`config.mk`:
```
export PLATFORM = ihp-sg13g2
export DESIGN_NAME = control_seq
export DESIGN_NICKNAME = d
export VERILOG_FILES = /design/src/rtl/control_seq.sv
export SDC_FILE = /design/constraint.sdc
export NUM_CORES = 1
export LEC_CHECK = 0
export BUFFER_PORTS_ARGS = -buffer_cell sg13g2_buf_2
export CAP_MARGIN = 25
export CORE_AREA = 22 22 85 88
export DETAILED_ROUTE_END_ITERATION = 8
export DIE_AREA = 0 0 107 110
export GPL_TIMING_DRIVEN = 0
export PLACE_DENSITY = 0.55
export SETUP_SLACK_MARGIN = 0.15
export SLEW_MARGIN = 20
export SYNTH_ARGS = -nofsm -noshare
export SYNTH_HDL_FRONTEND = slang
export SYNTH_SLANG_ARGS = --single-unit
```
`constraint.sdc`:
```
create_clock -name clk -period 1.1 [get_ports clk]
set_input_delay 0.055 -clock clk [delete_from_list [all_inputs] [get_ports clk]]
set_output_delay 0.055 -clock clk [all_outputs]
set_load 0.02 [all_outputs]
```
`src/rtl/control_seq.sv`:
```
// rtl/control_seq.sv - 8-phase instruction-cycle sequencer with memory wait states, bus watchdog and HALTED state
// Optional feature: define CONTROL_SEQ_PERF_EN to add the retired-instruction counter instr_cnt.
module control_seq #(
  parameter int MAX_WAIT = 15,
  parameter int CNT_W    = 16
) (
  input  logic       clk,
  input  logic       rst_,
  input  logic [2:0] opcode,
  input  logic       zero,
  input  logic       mem_ready,
  input  logic       resume,
  output logic       load_ac,
  output logic       mem_rd,
  output logic       mem_wr,
  output logic       inc_pc,
  output logic       load_pc,
  output logic       load_ir,
  output logic       fetch,
  output logic       halt,
  output logic       bus_err,
  output logic [2:0] phase
`ifdef CONTROL_SEQ_PERF_EN
  ,
  output logic [CNT_W-1:0] instr_cnt
`endif
);

  localparam logic [2:0] OP_HLT = 3'd0;
  localparam logic [2:0] OP_SKZ = 3'd1;
  localparam logic [2:0] OP_ADD = 3'd2;
  localparam logic [2:0] OP_LDA = 3'd5;
  localparam logic [2:0] OP_STO = 3'd6;
  localparam logic [2:0] OP_JMP = 3'd7;

  // The counter only needs to reach MAX_WAIT-1: the MAX_WAIT-th stall cycle trips the watchdog.
  localparam int WAIT_W = (MAX_WAIT > 1) ? $clog2(MAX_WAIT) : 1;
  localparam logic [WAIT_W-1:0] WAIT_LAST = WAIT_W'((MAX_WAIT > 0) ? MAX_WAIT - 1 : 0);

  if (CNT_W < 1) begin : g_cnt_w_check
    $error("control_seq: CNT_W must be at least 1");
  end

  typedef enum logic [3:0] {
    INST_ADDR  = 4'd0,
    INST_FETCH = 4'd1,
    INST_LOAD  = 4'd2,
    IDLE       = 4'd3,
    OP_ADDR    = 4'd4,
    OP_FETCH   = 4'd5,
    ALU_OP     = 4'd6,
    STORE      = 4'd7,
    HALTED     = 4'd8
  } state_e;

  state_e            state_q, state_d;
  logic [WAIT_W-1:0] wait_cnt;
  logic [2:0]        held_phase;
  logic              aluop, stall, timeout;

  assign aluop = (opcode >= OP_ADD) && (opcode <= OP_LDA);
  assign phase = (state_q == HALTED) ? held_phase : state_q[2:0];

  always_ff @(posedge clk or negedge rst_) begin
    if (!rst_) state_q <= INST_ADDR;
    else       state_q <= state_d;
  end

  always_comb begin
    state_d = state_q;
    load_ac = 1'b0;
    mem_rd  = 1'b0;
    mem_wr  = 1'b0;
    inc_pc  = 1'b0;
    load_pc = 1'b0;
    load_ir = 1'b0;
    fetch   = 1'b0;
    halt    = 1'b0;
    unique case (state_q)
      INST_ADDR:  fetch = 1'b1;
      INST_FETCH: begin fetch = 1'b1; mem_rd = 1'b1; end
      INST_LOAD,
      IDLE:       begin fetch = 1'b1; mem_rd = 1'b1; load_ir = 1'b1; end
      OP_ADDR:    begin inc_pc = 1'b1; halt = (opcode == OP_HLT); end
      OP_FETCH:   mem_rd = aluop;
      ALU_OP:     begin
        mem_rd  = aluop;
        inc_pc  = (opcode == OP_SKZ) && zero;
        load_pc = (opcode == OP_JMP);
      end
      STORE:      begin
        mem_rd  = aluop;
        mem_wr  = (opcode == OP_STO);
        load_ac = aluop && mem_ready;
        load_pc = (opcode == OP_JMP);
      end
      default:    halt = 1'b1;
    endcase

    stall = !mem_ready && ((state_q == INST_FETCH) ||
                           ((state_q == OP_FETCH) && mem_rd) ||
                           ((state_q == STORE) && (mem_rd || mem_wr)));
    timeout = stall && (MAX_WAIT != 0) && (wait_cnt == WAIT_LAST);

    if (state_q == HALTED) begin
      if (resume) state_d = INST_ADDR;
    end else if (stall) begin
      if (timeout) state_d = HALTED;
    end else if ((state_q == OP_ADDR) && (opcode == OP_HLT)) begin
      state_d = HALTED;
    end else begin
      unique case (state_q)
        INST_ADDR:  state_d = INST_FETCH;
        INST_FETCH: state_d = INST_LOAD;
        INST_LOAD:  state_d = IDLE;
        IDLE:       state_d = OP_ADDR;
        OP_ADDR:    state_d = OP_FETCH;
        OP_FETCH:   state_d = ALU_OP;
        ALU_OP:     state_d = STORE;
        default:    state_d = INST_ADDR;
      endcase
    end
  end

  always_ff @(posedge clk or negedge rst_) begin
    if (!rst_) begin
      wait_cnt   <= '0;
      bus_err    <= 1'b0;
      held_phase <= 3'd0;
    end else begin
      if (stall && !timeout) wait_cnt <= wait_cnt + 1'b1;
      else                   wait_cnt <= '0;
      if (timeout)                             bus_err <= 1'b1;
      else if ((state_q == HALTED) && resume)  bus_err <= 1'b0;
      // Phase index is frozen on entry to HALTED so software can see where it stopped.
      if (state_q != HALTED) held_phase <= state_q[2:0];
    end
  end

`ifdef CONTROL_SEQ_PERF_EN
  logic retire;
  assign retire = ((state_q == STORE) && (state_d == INST_ADDR)) ||
                  ((state_q == OP_ADDR) && (state_d == HALTED));

  always_ff @(posedge clk or negedge rst_) begin
    if (!rst_)       instr_cnt <= '0;
    else if (retire) instr_cnt <= instr_cnt + 1'b1;
  end
`endif

endmodule
```
`ihp-sg13g2_excerpts/config.mk`:
```
# From ihp-sg13g2/config.mk (excerpt)
# The design's config.mk overrides what is set with ?=.
export DONT_USE_CELLS += \
sg13g2_lgcp_1 \
sg13g2_sighold \
sg13g2_slgcp_1 \
sg13g2_dfrbp_2
export MIN_ROUTING_LAYER    ?= Metal2
export MAX_ROUTING_LAYER    ?= Metal5
```
`ihp-sg13g2_excerpts/tech.lef`:
```
# From ihp-sg13g2/lef/sg13g2_tech.lef (excerpt)
LAYER Metal2
  TYPE ROUTING ;
  DIRECTION VERTICAL ;
  PITCH 0.48 ;
  WIDTH 0.20 ;
END Metal2
LAYER Metal3
  TYPE ROUTING ;
  DIRECTION HORIZONTAL ;
  PITCH 0.42 ;
  WIDTH 0.20 ;
END Metal3
LAYER Metal4
  TYPE ROUTING ;
  DIRECTION VERTICAL ;
  PITCH 0.48 ;
  WIDTH 0.20 ;
END Metal4
LAYER Metal5
  TYPE ROUTING ;
  DIRECTION HORIZONTAL ;
  PITCH 0.42 ;
  WIDTH 0.20 ;
END Metal5
# From ihp-sg13g2/lef/sg13g2_stdcell.lef (excerpt)
SITE CoreSite
  CLASS CORE ;
  SIZE 0.48 BY 3.78 ;
END CoreSite
```
`ihp-sg13g2_excerpts/setRC.tcl`:
```
# From ihp-sg13g2/setRC.tcl (excerpt)
# Resistance in kohm and capacitance in pF, per um of wire. Final timing uses extracted values instead.
set_layer_rc -layer Metal2 -resistance 2.53519E-03 -capacitance 1.69121E-04
set_layer_rc -layer Metal3 -resistance 1.54329E-03 -capacitance 1.82832E-04
set_layer_rc -layer Metal4 -resistance 6.31424E-04 -capacitance 1.66454E-04
set_layer_rc -layer Metal5 -resistance 6.84051E-04 -capacitance 8.57431E-05
set_wire_rc -signal -resistance 2.07259E-03 -capacitance 1.73072E-04
set_wire_rc -clock -resistance 2.48603E-03 -capacitance 1.44812E-04
```
`ihp-sg13g2_excerpts/cells.lib`:
```
/* Parts of the Liberty data used for synthesis and timing (excerpt, values as in the source). It
   holds, for a selection of cell families, the type with the most instances after synthesis (run
   1). It also covers part of the worst setup path after synthesis (run 1). Some of that path's arcs
   have their delay table, in full. Everything else is left out. */
/* ihp-sg13g2/lib/sg13g2_stdcell_typ_1p20V_25C.lib */
library (sg13g2_stdcell_typ_1p20V_25C) {
  delay_model : table_lookup;
  capacitive_load_unit (1,pf);
  leakage_power_unit : "1pW";
  time_unit : "1ns";
  voltage_unit : "1V";
  nom_temperature : 25;
  nom_voltage : 1.2;
  operating_conditions (sg13g2_stdcell_typ_1p20V_25C) {
    process : 1;
    temperature : 25;
    voltage : 1.2;
  }
  lu_table_template (TIMING_DELAY_7x7ds1) {
    variable_1 : input_net_transition;
    variable_2 : total_output_net_capacitance;
  }
  cell (sg13g2_dfrbpq_1) {
    area : 48.9888;
    cell_leakage_power : 510.516;
    pin (Q) {
      direction : "output";
      function : "IQ";
      timing () {
        related_pin : "CLK";
        timing_sense : non_unate;
        timing_type : rising_edge;
        cell_rise (TIMING_DELAY_7x7ds1) {
          index_1 ("0.0186, 0.0966, 0.174, 0.3294, 0.6408, 1.263, 2.5074");
          index_2 ("0.001, 0.0234, 0.039, 0.0648, 0.108, 0.18, 0.3");
          values ( \
            "0.156312, 0.221556, 0.264872, 0.336742, 0.456284, 0.655461, 0.98727", \
            "0.193883, 0.259702, 0.303134, 0.374646, 0.494267, 0.693571, 1.02603", \
            "0.219552, 0.28525, 0.328671, 0.400172, 0.519756, 0.718981, 1.05283", \
            "0.258003, 0.323679, 0.367198, 0.438686, 0.558207, 0.75734, 1.0894", \
            "0.313349, 0.378983, 0.422406, 0.494019, 0.613563, 0.812697, 1.14462", \
            "0.389671, 0.455303, 0.498808, 0.570266, 0.689911, 0.889149, 1.22102", \
            "0.492522, 0.55849, 0.601935, 0.673454, 0.793027, 0.992345, 1.32417" \
          );
        }
      }
    }
    pin (CLK) {
      direction : "input";
      capacitance : 0.00276968;
    }
    pin (D) {
      direction : "input";
      capacitance : 0.00141962;
    }
    pin (RESET_B) {
      direction : "input";
      capacitance : 0.00508666;
    }
    ff (IQ,IQN) {
      clear : "RESET_B'";
      clocked_on : "CLK";
      next_state : "D";
    }
  }
  cell (sg13g2_inv_1) {
    area : 5.4432;
    cell_leakage_power : 63.0032;
    pin (Y) {
      direction : "output";
      function : "!(A)";
    }
    pin (A) {
      direction : "input";
      capacitance : 0.00286745;
    }
  }
  cell (sg13g2_nand2_1) {
    area : 7.2576;
    cell_leakage_power : 81.2456;
    pin (Y) {
      direction : "output";
      function : "!(A*B)";
    }
    pin (A) {
      direction : "input";
      capacitance : 0.00288593;
    }
    pin (B) {
      direction : "input";
      capacitance : 0.00297812;
    }
  }
  cell (sg13g2_nand2b_2) {
    area : 14.5152;
    pin (Y) {
      direction : "output";
      function : "!(!A_N*B)";
      timing () {
        related_pin : "A_N";
        timing_sense : positive_unate;
        timing_type : combinational;
        cell_fall (TIMING_DELAY_7x7ds1) {
          index_1 ("0.0186, 0.0966, 0.174, 0.3294, 0.6408, 1.263, 2.5074");
          index_2 ("0.001, 0.0468, 0.078, 0.1296, 0.216, 0.36, 0.6");
          values ( \
            "0.0842136, 0.188233, 0.254974, 0.364938, 0.548765, 0.855287, 1.36588", \
            "0.122387, 0.226631, 0.293458, 0.40356, 0.587554, 0.894106, 1.40512", \
            "0.148539, 0.254066, 0.320917, 0.431082, 0.615266, 0.92166, 1.43262", \
            "0.18721, 0.295218, 0.362141, 0.472347, 0.656424, 0.963047, 1.47398", \
            "0.240283, 0.354225, 0.421262, 0.53126, 0.715459, 1.02227, 1.53309", \
            "0.305728, 0.43165, 0.497936, 0.608675, 0.79228, 1.09934, 1.60973", \
            "0.386684, 0.53154, 0.601177, 0.71073, 0.894434, 1.20021, 1.71059" \
          );
        }
      }
    }
    pin (A_N) {
      direction : "input";
      capacitance : 0.00219968;
    }
    pin (B) {
      direction : "input";
      capacitance : 0.00561566;
    }
  }
  cell (sg13g2_nor2_1) {
    area : 7.2576;
    cell_leakage_power : 82.9235;
    pin (Y) {
      direction : "output";
      function : "!(A+B)";
    }
    pin (A) {
      direction : "input";
      capacitance : 0.00304068;
    }
    pin (B) {
      direction : "input";
      capacitance : 0.00291906;
    }
  }
  cell (sg13g2_nor3_1) {
    area : 9.072;
    pin (Y) {
      direction : "output";
      function : "!(A+B+C)";
      timing () {
        related_pin : "B";
        timing_sense : negative_unate;
        timing_type : combinational;
        cell_rise (TIMING_DELAY_7x7ds1) {
          index_1 ("0.0186, 0.0966, 0.174, 0.3294, 0.6408, 1.263, 2.5074");
          index_2 ("0.001, 0.0234, 0.039, 0.0648, 0.108, 0.18, 0.3");
          values ( \
            "0.0713288, 0.270165, 0.406929, 0.632144, 1.00944, 1.63824, 2.68612", \
            "0.0964829, 0.298894, 0.436026, 0.66196, 1.03993, 1.66866, 2.71678", \
            "0.112423, 0.325133, 0.462346, 0.688677, 1.06671, 1.69619, 2.74478", \
            "0.133441, 0.375226, 0.51581, 0.743072, 1.12124, 1.75103, 2.80035", \
            "0.161297, 0.45986, 0.614888, 0.851935, 1.23404, 1.86441, 2.91316", \
            "0.203621, 0.587076, 0.772111, 1.03961, 1.44614, 2.08793, 3.13766", \
            "0.268895, 0.768212, 1.00489, 1.33168, 1.80298, 2.50073, 3.58586" \
          );
        }
      }
    }
    pin (A) {
      direction : "input";
      capacitance : 0.00301098;
    }
    pin (B) {
      direction : "input";
      capacitance : 0.00302226;
    }
    pin (C) {
      direction : "input";
      capacitance : 0.00289876;
    }
  }
  cell (sg13g2_o21ai_1) {
    area : 9.072;
    cell_leakage_power : 126.64;
    pin (Y) {
      direction : "output";
      function : "!((A1+A2)*B1)";
    }
    pin (A1) {
      direction : "input";
      capacitance : 0.00337155;
    }
    pin (A2) {
      direction : "input";
      capacitance : 0.0033406;
    }
    pin (B1) {
      direction : "input";
      capacitance : 0.00320963;
    }
  }
}
```
; ---- After elaboration in Yosys (flattened, before gate mapping)
; Index checks and enable logic that the tools add are counted.
[word_totals]
reg_bits = 12
input_bits = 8
out_inout_bits = 12
elab_cells = 65
[op_classes]
n_addsub = 1
magnitude_cmp = 2
n_eq_ne = 15
muxes = 18
n_reduce_logical = 25
[op_table]
columns = op, count
row1 = $mux W4, 6
row2 = $pmux W3 S7, 1
row3 = $eq A4 B3 Y1 const B, 4
row4 = $logic_and A1 B1 Y1, 10
row5 = $eq A4 B2 Y1 const B, 2
row6 = $eq A4 B4 Y1 const B, 2
row7 = $mux W1, 7
row8 = $reduce_or A7 Y1, 1
row9 = $eq A3 B3 Y1 const B, 2
row10 = $pmux W1 S2, 3
row11 = $reduce_or A3 Y1, 2
row12 = $add A4 B1 Y4 const B, 1
row13 = $eq A4 B1 Y1 const B, 1
row14 = $logic_not A4 Y1, 1
row15 = $ne A4 B4 Y1 const B, 1
row16 = $reduce_or A2 Y1, 2
row17 = $reduce_or A4 Y1, 1
row18 = $eq A3 B1 Y1 const B, 1
row19 = $ge A3 B2 Y1 const B, 1
row20 = $le A3 B3 Y1 const B, 1
row21 = $logic_not A3 Y1, 1
row22 = $logic_or A1 B1 Y1, 3
row23 = $mux W3, 1
row24 = $ne A3 B1 Y1 const B, 1
row25 = other kinds (4), 5

; ---- Logic depth before layout (Yosys ltp)
; Gate-level depths: netlist (run 1).
[logic_depth]
ltp_word = 11
mapped_depth = 6
depth_no_buf = 5

; ---- Worst setup path after synthesis (run 1)
; OpenSTA, ideal clock, no wires.
[synth_timing]
path_type = reg-to-reg
startpoint = register state_q[2]
endpoint = register state_q[1]
setup_time_ns = 0.129
arrival_time_ns = 1.038
required_time_ns = 0.971
path_slack_ns = -0.067
stages_incl_launch_ff = 6
path_buffers = 0
synth_period_minus_slack_ns = 1.167
path_cell_list = dfrbpq_1 > nand2b_1 > nor3_1 > o21ai_1 > nand2b_2 > o21ai_1
[synth_via]
elab_cells_between_ends = 28
cone_classes = eq/ne (10) / mux (6) / reduce/logical (12)
[synth_lines]
columns = element, line
row1 = "start, declared", 56  ; state_e state_q, state_d;
row2 = "start signal, assigned", 66  ; else state_q <= state_d;
row3 = $eq A4 B3 Y1 (*), 79  ; unique case (state_q)
row4 = $mux W1 (*), 79
row5 = named net mem_wr, 15  ; output logic mem_wr,
row6 = $logic_or A1 B1 Y1 (*), 102  ; ((state_q == STORE) && (mem_rd || mem_wr)));
row7 = $logic_and A1 B1 Y1 (*), 102
row8 = $logic_or A1 B1 Y1 (*), 101  ; ((state_q == OP_FETCH) && mem_rd) ||
row9 = $logic_and A1 B1 Y1 (*), 100  ; stall = !mem_ready && ((state_q == INST_FETCH) ||
row10 = $logic_and A1 B1 Y1, 103  ; timeout = stall && (MAX_WAIT != 0) && (wait_cnt == WAIT_LAST);
row11 = $ne A3 B1 Y1 (no line), -
row12 = $reduce_and A2 Y1 (no line), -
; Mark *: on every way through the listed nets, which the timed path passes. The rest lies on a longest branch.
; A chain may end at the register's enable or synchronous reset.

; ---- Worst setup path in the final report (run 1)
[layout_timing]
startpoint = register state_q[3]
endpoint = register state_q[1]
[layout_via]
elab_chain_len = 10
elab_cells_between_ends = 28
cone_classes = eq/ne (10) / mux (6) / reduce/logical (12)
[layout_rtl]
columns = element, line
row1 = $eq A4 B1 Y1 (tied with other cells), "79, 100, 112"
row2 = $reduce_or A3 Y1 (no line), -
row3 = $pmux W1 S2, 79
row4 = $logic_and A1 B1 Y1 / $logic_or A1 B1 Y1 (equally long branches), "101, 102"
row5 = $logic_or A1 B1 Y1 / $logic_and A1 B1 Y1 (equally long branches), "100, 102"
row6 = $logic_or A1 B1 Y1, 101
row7 = $logic_and A1 B1 Y1, 100
row8 = $logic_and A1 B1 Y1, 103
row9 = $ne A3 B1 Y1 (no line), -
row10 = $reduce_and A2 Y1 (no line), -
; Parallel ways exist; a longest one is shown, timed or not.

; ---- The excerpt's cells in the synthesized netlist (run 1)
[synth_cells_by_type]
columns = lib_cell, count, total_area_um2
row1 = dfrbpq_1, 12, 587.9
row2 = nor2_1, 9, 65.3
row3 = o21ai_1, 7, 63.5
row4 = inv_1, 7, 38.1
row5 = nand2_1, 6, 43.5
row6 = nor3_1, 5, 45.4
row7 = nand2b_2, 1, 14.5
row8 = other types (16), 37, 402.7
row9 = total, 84, 1260.9

; ---- Worst setup path after synthesis (run 1), arc by arc
; OpenSTA, ideal clock, no wires.
[synth_path_start]
path_type = reg-to-reg
launch_clk_at_ns = 0.0000
[synth_arcs]
columns = lib_cell, pins, edges, in_slew_ns, load_pF, arc_delay_ns
row1 = dfrbpq_1, CLK -> Q, rise -> rise, 0.0000, 0.0240, 0.2142
row2 = nand2b_1, B -> Y, rise -> fall, 0.1056, 0.0144, 0.1279
row3 = nor3_1, B -> Y, fall -> rise, 0.1014, 0.0235, 0.3016
row4 = o21ai_1, A2 -> Y, rise -> fall, 0.3254, 0.0081, 0.1386
row5 = nand2b_2, A_N -> Y, fall -> fall, 0.1072, 0.0208, 0.1710
row6 = o21ai_1, A2 -> Y, fall -> rise, 0.0794, 0.0014, 0.0844
[synth_path_end]
arrival_time_ns = 1.0378
required_time_ns = 0.9712
path_slack_ns = -0.0666

==> results.ini, run 1 <==
[grt]
grt_start_max_net_pins=9
grt_pass1_vias=828
grt.total_usage_pct=3.630
grt-ovfl-total=0
grt_pass1_wl_um=4852
antenna_found_initial=0

[sta]
grt_setup_unrepaired=true
skew_ns=0.002328
setup_violations=0
tightestPinTransition_ns=0.2330
relSlewSlack_pct=90.71
period_share_pct=97.07
finalWorstSetupSlack_ns=0.03228
max_freq_ghz=0.9366
final.setup.tns_ns=0
finalMaxSlewViolations=0
fin_crit_ns=1.068
drv_fanout=0
finalHoldViolCount=0

[clock_tree]
htree_num_levels=1
clk_pin_slew_worst_paths_ns=0.06
cts_hold_buf=0
root_buffer=buf_2
cts_tree=done
clock-sinks=12
cts_buffers=3
clk_latency_ns=0.16
clockBufferDepth=2

[logic_synthesis]
synthCells=84
synth_area_um2=1261
synth_comb_area_leader=simple AND/OR/NAND/NOR gates
yosysTopAreaCellShare_pct=46.62
ys_ff_latch=12
synth.distinct_cells=23
yosys_warnings=1
synth_area_leader_cell=dfrbpq_1
syn_avg_cell_area_um2=15.01
synthXorXnorAreaFrac_pct=3.454
syn_nets=92
seq_area_frac_synth_pct=46.62
synthMuxAreaShare_pct=0
synthSimpleGateAreaFrac_pct=28.35
synth_compound_area_share_pct=17.40
ys_top_cells_by_area=dfrbpq_1 47%, nor2_1 5.2%, a21o_1 5.0%

[die]
dieArea_um2=11770
rows=17
die_h_um=110
initial_core_util_pct=31.21
die_w_um=107
nWellTaps=0
io_pins=20
core-area_um2=4041

[routing]
drt_iter0_markers=38
avgViaCountPerCell=5.910
drt-wirelength-per-cell_um=22.96
vias=792
firstDrtPassIters=4
drc=0
totalWireLength_um=3076
postRouteAntennaNets=0

[finish]
final_nets=144
drive_above_1_share_pct=37.31
design_area_um2=1883
instances_no_fill=134
syn2layout_area_growth_pct=49.35
diodes=0

[flow_run]
maxCapViolCount=0

[placement]
place_area_um2=1477
numPortBuffers=19
hpwlAfterDp_um=2241
placed_cells_incl_taps=107
gp_congestion=0.4806
place_ws_ns=-0.1815

[setup_path]
cp_top_family=simple AND/OR/NAND/NOR gates
cp.required_ns=1.13
path_max_fanout=7
worstPathCellList=nand2b_2, nor3_2, o21ai_1, nand2b_2, o21ai_1
worst-path-buf-inv=0
worst_setup_path_end_kind=register
slowest_delay_ns=0.23
crit_type=reg2reg
crit_arrival_ns=1.10
slowest_stage=dfrbpq_2
start_kind=register

[power_and_ir_drop]
p_leak_nw=145.8
power_density_nw_per_um2=1170
peakVddDrop_uv=11320

[min_path]
hp-class=in2reg

[run_status]
status=finished, final reports clean

[per-stage QoR]
step | power, mW | utilization (%) | hold WS [ns]
floorplan | 1.357 | - | 0.1520
global placement | 1.621 | 35.83 | 0.2850
detailed placement | 1.651 | 36.55 | 0.2871
CTS | 1.953 | 41.67 | 0.1141
global route | 2.343 | 46.61 | 0.1292
finish | 2.204 | 46.61 | 0.1215
[flip-flops by register name (all words and copies together), names as in the netlist]
signal / flops
bus_err: 1
wait_cnt: 4
held_phase: 3
state_q: 4
[cells in the final DEF (no fill, tap or decap)]
master    Yosys  final
buf_2         0     25
buf_1         2     20
nor2_1        9      8
dfrbpq_1     12      8
o21ai_1       7      7
nand2_1       6      6
buf_8         0      6
a21o_1        5      5
nand4_1       4      4
inv_1         7      4
a21oi_1       5      4
dfrbpq_2      0      4
nor3_2        0      3
and2_1        3      3
nand3_1       3      3
a22oi_1       3      3
inv_4         0      2
xnor2_1       2      2
nand2b_2      1      2
or2_1         2      2
nor4_2        0      2
nor3_1        5      2
inv_2         0      1
a221oi_1      1      1
or4_2         1      1
nor2b_1       1      1
xor2_1        1      1
nor2_2        0      1
a21oi_2       0      1
and4_2        1      1
buf_16        0      1
[cells in the mapped netlist]
| cell type | n |
|---|---|
| or2_1 | 2 |
| inv_1 | 7 |
| a21oi_1 | 5 |
| or4_2 | 1 |
| a21o_1 | 5 |
| o21ai_1 | 7 |
| nor3_1 | 5 |
| xnor2_1 | 2 |
| dfrbpq_1 | 12 |
| nand2b_2 | 1 |
| a22oi_1 | 3 |
| nor4_1 | 2 |
| nand4_1 | 4 |
| and4_2 | 1 |
| a221oi_1 | 1 |
| nand3_1 | 3 |
| and2_1 | 3 |
| nor2b_1 | 1 |
| nand2_1 | 6 |
| buf_1 | 2 |
| xor2_1 | 1 |
| nor2_1 | 9 |
| nand2b_1 | 1 |
[tightest hold or removal path: cells and delay by family]
family / cells / cell delay (ns)
compound gates: 1 / 0.04
buf+inv: 1 / 0.06
simple gates: 2 / 0.10
[report_power, final]
part,internal [mW],total [mW],switching (mW)
clock network,0.0545,0.135,0.0800
logic,0.590,1.14,0.553
registers,0.815,0.927,0.112
[logic make-up (layout without fill, tap and decap cells)]
kind of cell    Yosys count  after routing
buf+inv                   9             59
simple gates             39             39
compound gates           21             21
flops                    12             12
xor+xnor                  3              3
[cell type report]
class / count / area (um2)
buffer: 2 / 32.66
inverter: 7 / 50.80
multi-input combinational: 63 / 678.6
fill: 250 / 2157
timing repair buffer: 47 / 499.0
sequential: 12 / 595.1
clock buffer: 3 / 27.22
[path summary, 6_finish.rpt]
kind / from / endpoint / slack [ns] / depth (start not counted)
max in group asynchronous: rst_ / bus_err / 0.76 / 2
min reg2reg: bus_err / bus_err / 0.31 / 2
max: state_q[3] / state_q[1] / 0.03 / 5
min: resume / bus_err / 0.12 / 4
max reg2reg: state_q[3] / state_q[1] / 0.03 / 5
min in group asynchronous: rst_ / state_q[1] / 0.20 / 2
[metal layers]
metal / vias to the layer above / track usage [%] / routed length (um)
Metal1: 412 / - / -
Metal2: 363 / 8.538 / 1603
Metal3: 17 / 6.210 / 1423
Metal4: 0 / 0 / 49
Metal5: - / 0 / 0
[timing repair]
action / CTS / global route
resized for setup: 15 / 15
setup endpoints to repair: 19 / 17
pin swaps: 13 / 10
gates cloned: 0 / 0
setup buffers: 13 / 11
No activity file was read; power rests on OpenSTA's default activity.
==> inputs of run 2 (changes only) <==
--- a/config.mk
+++ b/config.mk
@@ -12,6 +12,7 @@
 export DIE_AREA = 0 0 107 110
 export GPL_TIMING_DRIVEN = 0
 export PLACE_DENSITY = 0.55
+export REMOVE_ABC_BUFFERS = 1
 export SETUP_SLACK_MARGIN = 0.15
 export SLEW_MARGIN = 20
 export SYNTH_ARGS = -nofsm -noshare
==> run 2 against run 1 <==
The run now ends with setup timing unresolved. Clock skew increased by 0.0011 ns. Via count down 0.63%. Fmax is 5.9% lower. Total power rose by 2.4%. Final cell count up 3.0%. Wire length up 2.2%. Die area is the same. Hold slack worse by 0.0073 ns. Non-clock buffer count rose by 4. Critical endpoint is now state_q[3].
==> results.ini, run 2 (synthesis results as in run 1) <==
[clock_tree]
clockBufferDepth=2  ; unchanged
clock-sinks=12  ; unchanged
root_buffer=buf_2  ; unchanged
cts_buffers=3  ; unchanged
clk_latency_ns=0.17  ; was 0.16 ns
clk_pin_slew_worst_paths_ns=0.07  ; was 0.06 ns
htree_num_levels=1  ; unchanged
cts_tree=done  ; unchanged

[finish]
drive_above_1_share_pct=35.51  ; was 37.31%
design_area_um2=1938  ; was 1883 um2
final_nets=148  ; was 144
syn2layout_area_growth_pct=53.67  ; was 49.35%
reg_top3=state_q (4), wait_cnt (4), held_phase (3)  ; unchanged
final_cell_mix=24 x buf_1, 22 x buf_2, 8 x dfrbpq_1  ; was 25 x buf_2, 20 x buf_1, 8 x nor2_1, 8 x dfrbpq_1, 7 x o21ai_1
diodes=0  ; unchanged
layout_commonest_cell=buf_1  ; was buf_2

[sta]
skew_ns=0.003388  ; was 0.002328 ns
tightestPinTransition_ns=0.2292  ; was 0.2330 ns
finalMaxSlewViolations=0  ; unchanged
finalWorstSetupSlack_ns=-0.03451  ; was 0.03228 ns
relSlewSlack_pct=90.86  ; was 90.71%
grt_setup_unrepaired=true  ; unchanged
fin_crit_ns=1.135  ; was 1.068 ns
final.setup.tns_ns=-0.1361  ; was 0 ns
drv_fanout=0  ; unchanged
finalHoldViolCount=0  ; unchanged
max_freq_ghz=0.8814  ; was 0.9366 GHz
period_share_pct=103.1  ; was 97.07%
setup_violations=5  ; was 0

[min_path]
hp-class=in2reg  ; unchanged
hold_depth=4  ; unchanged
hp-start=resume  ; unchanged
worst_hold_path.endpoint=bus_err  ; unchanged

[routing]
drc=0  ; unchanged
metal2_length_um=1624  ; was 1603 um
wl_metal4_um=76  ; was 49 um
routed-wl-metal3_um=1443  ; was 1423 um
totalWireLength_um=3145  ; was 3076 um
avgViaCountPerCell=5.703  ; was 5.910
drt_iter0_markers=69  ; was 38
postRouteAntennaNets=0  ; unchanged
firstDrtPassIters=4  ; unchanged
vias=787  ; was 792
drt-wirelength-per-cell_um=22.79  ; was 22.96 um

[setup_path]
worstPathCellList=buf_8, buf_16, inv_8, a221oi_1, o21ai_1, nand2b_2, buf_4, and2_1  ; was nand2b_2, nor3_2, o21ai_1, nand2b_2, o21ai_1
worst_r2r_endpoint=state_q[3]  ; was state_q[1]
cp_top_family=compound AO/OA/AOI/OAI gates  ; was simple AND/OR/NAND/NOR gates
slowest_delay_ns=0.21  ; was 0.23 ns
ff2ff_path_depth=8  ; was 5
slowest_stage=dfrbpq_2  ; unchanged
crit_start=state_q[1]  ; was state_q[3]
worst_setup_path_end_kind=register  ; unchanged
start_kind=register  ; unchanged
worstReg2RegStart=state_q[1]  ; was state_q[3]
path_max_fanout=7  ; unchanged
crit_type=reg2reg  ; unchanged
crit_arrival_ns=1.20  ; was 1.10 ns
cp.required_ns=1.17  ; was 1.13 ns
worst-path-buf-inv=4  ; was 0
rrSetupSlack_ns=-0.03  ; was 0.03 ns

[power_and_ir_drop]
power_density_nw_per_um2=1165  ; was 1170 nW/um2
p_leak_nw=142.4  ; was 145.8 nW
peakVddDrop_uv=8879  ; was 11320 uV
total_power_mw=2.258  ; was 2.204 mW

[flow_run]
maxCapViolCount=0  ; unchanged

[die]
dieArea_um2=11770  ; unchanged
core-area_um2=4041  ; unchanged
rows=17  ; unchanged
initial_core_util_pct=31.21  ; unchanged
io_pins=20  ; unchanged
die_w_um=107  ; unchanged
die_h_um=110  ; unchanged
nWellTaps=0  ; unchanged

[grt]
grt_start_max_net_pins=9  ; unchanged
grt.total_usage_pct=3.738  ; was 3.630%
grt_pass1_wl_um=4939  ; was 4852 um
grt-ovfl-total=0  ; unchanged
grt_pass1_vias=817  ; was 828
antenna_found_initial=0  ; unchanged

[run_status]
violations=setup timing
status=finished with violations  ; was finished, final reports clean

[placement]
place_area_um2=1462  ; was 1477 um2
numPortBuffers=19  ; unchanged
gp_congestion=0.5180  ; was 0.4806
hpwlAfterDp_um=2088  ; was 2241 um

-- run 2: cell count changes in the layout (fill, tap and decap cells not counted), sizes merged --
cell,delta
buf,+4
-- run 2: timing repair --
item                                   CTS  global route
endpoints found under the hold margin    0             0
gates resized for setup                 24            13
setup endpoints to repair               19            22
pin swaps                               14            14
hold buffers                             0             0
setup buffers                           23             5
-- run 2: worst max-delay path by stage --
stage | end | slack [ns] | cells after the start
after CTS | state_q[1] | -0.03 | 7
final | state_q[3] | -0.03 | 8
after global placement | state_q[1] | -0.34 | 5
after global routing | state_q[0] | -0.10 | 8
after detailed placement | state_q[1] | -0.39 | 7
after floorplan | state_q[1] | -0.15 | 5
-- run 2: layout make-up --
cell class / count / area, um2
fillers: 253 / 2103
multi-input cells: 63 / 676.8
flip-flops and latches: 12 / 595.1
repair buffers: 53 / 586.1
inverters: 7 / 52.62
clock buffers: 3 / 27.22
-- run 2: metrics by stage --
step           instances  util, %  setup slack (ns)  hold WS, ns
2_1_floorplan         82        -           -0.1525       0.1520
3_3_place_gp         101    35.11           -0.3385       0.2721
3_5_place_dp         107    36.19           -0.3933       0.2760
4_1_cts              133    45.31          -0.03467      0.09865
5_1_grt              138    47.96           -0.1003       0.1250
6_report             138    47.96          -0.03451       0.1142
-- run 2: power breakdown --
part / switching, mW / internal, mW / total [mW]
Sequential: 0.0948 / 0.814 / 0.909
Combinational: 0.570 / 0.638 / 1.21
Clock: 0.0871 / 0.0547 / 0.142
Total: 0.752 / 1.51 / 2.26
-- run 2: metal layers --
metal | share of wire, % | global-route usage [%]
Metal2 | 52 | 9.355
Metal3 | 46 | 5.955
Metal4 | 2.4 | 0
Metal5 | 0 | 0
-- run 2: worst min-delay path, stage by stage --
cell and delay (ns):
buf_2 0.06, nand2_1 0.05, nand2_1 0.04, o21ai_1 0.04
==> inputs of run 3 (changes only) <==
--- a/config.mk
+++ b/config.mk
@@ -14,6 +14,7 @@
 export PLACE_DENSITY = 0.55
 export REMOVE_ABC_BUFFERS = 1
 export SETUP_SLACK_MARGIN = 0.15
+export SKIP_LAST_GASP = 1
 export SLEW_MARGIN = 20
 export SYNTH_ARGS = -nofsm -noshare
 export SYNTH_HDL_FRONTEND = slang
==> run 3 against run 2 <==
Sequential power shrank 1%. Clock skew barely moved. Cell area increased by 0.75%. First-iteration DRC count shrank 46%. The flow still finishes with violations (setup timing).
==> results.ini, run 3 (synthesis results as in run 1) <==
[sta]
max_freq_ghz=0.8953  ; was 0.8814 GHz
finalMaxSlewViolations=0  ; unchanged
period_share_pct=101.5  ; was 103.1%
holdWs_ns=0.1105  ; was 0.1142 ns
fin_crit_ns=1.117  ; was 1.135 ns
drv_fanout=0  ; unchanged
tightestPinTransition_ns=0.2232  ; was 0.2292 ns
skew_ns=0.003122  ; was 0.003388 ns
finalHoldViolCount=0  ; unchanged
grt_setup_unrepaired=true  ; unchanged
setup_violations=4  ; was 5
final.setup.tns_ns=-0.02603  ; was -0.1361 ns
finalWorstSetupSlack_ns=-0.01690  ; was -0.03451 ns
relSlewSlack_pct=91.10  ; was 90.86%

[grt]
grt_pass1_vias=817  ; unchanged
grt.total_usage_pct=3.684  ; was 3.738%
grt_start_max_net_pins=9  ; unchanged
grt-ovfl-total=0  ; unchanged
grt_pass1_wl_um=4888  ; was 4939 um
antenna_found_initial=0  ; unchanged

[finish]
fin_util_pct=48.32  ; was 47.96%
instances_no_fill=142  ; was 138
reg_top3=state_q (4), wait_cnt (4), held_phase (3)  ; unchanged
final_nets=152  ; was 148
design_area_um2=1952  ; was 1938 um2
diodes=0  ; unchanged
syn2layout_area_growth_pct=54.82  ; was 53.67%
drive_above_1_share_pct=35.92  ; was 35.51%
layout_commonest_cell=buf_1  ; unchanged
final_cell_mix=27 x buf_1, 24 x buf_2, 8 x dfrbpq_1  ; was 24 x buf_1, 22 x buf_2, 8 x dfrbpq_1

[setup_path]
crit_arrival_ns=1.17  ; was 1.20 ns
slowest_stage=dfrbpq_2  ; unchanged
start_kind=register  ; unchanged
worstPathCellList=buf_8, buf_16, nand4_1, nor3_2, o21ai_1, nand2b_2, buf_1, and2_1  ; was buf_8, buf_16, inv_8, a221oi_1, o21ai_1, nand2b_2, buf_4, and2_1
worst_setup_path_end_kind=register  ; unchanged
path_max_fanout=7  ; unchanged
crit_type=reg2reg  ; unchanged
cp.required_ns=1.16  ; was 1.17 ns
worst_r2r_endpoint=state_q[3]  ; unchanged
slowest_delay_ns=0.21  ; about the same
worstReg2RegStart=state_q[1]  ; unchanged
rrSetupSlack_ns=-0.02  ; was -0.03 ns
ff2ff_path_depth=8  ; unchanged

[routing]
wl_metal4_um=46  ; was 76 um
totalWireLength_um=3227  ; was 3145 um
firstDrtPassIters=4  ; unchanged
vias=810  ; was 787
drt_iter0_markers=37  ; was 69
routed-wl-metal3_um=1437  ; was 1443 um
top_layer_used=Metal4  ; unchanged
drt-wirelength-per-cell_um=22.73  ; was 22.79 um
drc=0  ; unchanged
postRouteAntennaNets=0  ; unchanged
avgViaCountPerCell=5.704  ; was 5.703
metal2_length_um=1743  ; was 1624 um

[clock_tree]
cts_buffers=3  ; unchanged
htree_num_levels=1  ; unchanged
clockBufferDepth=2  ; unchanged
clock-sinks=12  ; unchanged
cts_tree=done  ; unchanged
cts_hold_buf=0  ; unchanged
clk_pin_slew_worst_paths_ns=0.07  ; about the same
clk_latency_ns=0.16  ; was 0.17 ns
root_buffer=buf_2  ; unchanged

[power_and_ir_drop]
comb_power_share_pct=54.7  ; was 53.5%
power_density_nw_per_um2=1169  ; was 1165 nW/um2
p_int_mw=1.529  ; was 1.506 mW
peakVddDrop_uv=8624  ; was 8879 uV
seq_power_share_pct=39.3  ; was 40.2%
p_leak_nw=140.2  ; was 142.4 nW
p_switching_mw=0.7538  ; was 0.7515 mW
power_frac_clock_pct=6.0  ; was 6.3%
swShare_pct=33.02  ; was 33.29%

[placement]
place_area_um2=1462  ; unchanged
gp_congestion=0.5180  ; unchanged
numPortBuffers=19  ; unchanged
placed_cells_incl_taps=107  ; unchanged
hpwlAfterDp_um=2088  ; unchanged

[die]
nWellTaps=0  ; unchanged
initial_core_util_pct=31.21  ; unchanged
die_h_um=110  ; unchanged
dieArea_um2=11770  ; unchanged
die_w_um=107  ; unchanged
rows=17  ; unchanged
core-area_um2=4041  ; unchanged
io_pins=20  ; unchanged

[min_path]
hp-start=resume  ; unchanged
hold_depth=4  ; unchanged
worst_hold_path.endpoint=bus_err  ; unchanged
hp-class=in2reg  ; unchanged

[run_status]
violations=setup timing  ; unchanged
status=finished with violations  ; unchanged

[flow_run]
maxCapViolCount=0  ; unchanged

## run 3: final cells by class
cell class / count / area (um2)
clock buffers: 3 / 27.22
fillers: 255 / 2088
inverters: 7 / 45.36
multi-input cells: 63 / 682.2
flip-flops and latches: 12 / 595.1
repair buffers: 57 / 602.4
## run 3: worst max-delay path by stage
| stage | end | depth (start not counted) | startpoint | slack [ns] |
|---|---|---|---|---|
| floorplan | state_q[1] | 5 | state_q[1] | -0.15 |
| CTS | state_q[1] | 7 | state_q[1] | -0.03 |
| detailed placement | state_q[1] | 7 | state_q[1] | -0.39 |
| global placement | state_q[1] | 5 | state_q[0] | -0.34 |
| finish | state_q[3] | 8 | state_q[1] | -0.02 |
| global route | state_q[3] | 8 | state_q[1] | -0.08 |
## run 3: repair_timing
item                       in CTS  in global routing
hold endpoints to repair        0                  0
gates resized for setup        22                 15
setup endpoints to repair      19                 22
pin swaps                      13                 17
setup buffers                  23                  9
## run 3: through the flow
step / setup WS (ns) / power, mW
floorplan: -0.1525 / 1.331
global placement: -0.3385 / 1.583
detailed placement: -0.3933 / 1.623
CTS: -0.03467 / 2.121
global route: -0.08272 / 2.409
finish: -0.01690 / 2.283
## run 3: power groups by stage
stage | Clock [mW] | Sequential (mW) | Combinational [mW]
global route | 0.160 | 0.906 | 1.34
global placement | 0 | 0.957 | 0.625
finish | 0.137 | 0.898 | 1.25
floorplan | 0 | 0.923 | 0.408
detailed placement | 0 | 0.893 | 0.729
CTS | 0.144 | 0.898 | 1.08
## run 3: per-layer routing
metal,global-route usage [%],vias up
Metal4,0,0
Metal2,9.191,366
Metal5,0,-
Metal3,5.892,16
Metal1,-,428
## run 3: critical path: cells and delay by family (launching register included)
family / cells / cell delay (ns)
AO/OA/AOI/OAI: 1 / 0.11
buffers and inverters: 3 / 0.23
flip-flops: 1 / 0.21
AND/OR/NAND/NOR: 4 / 0.46
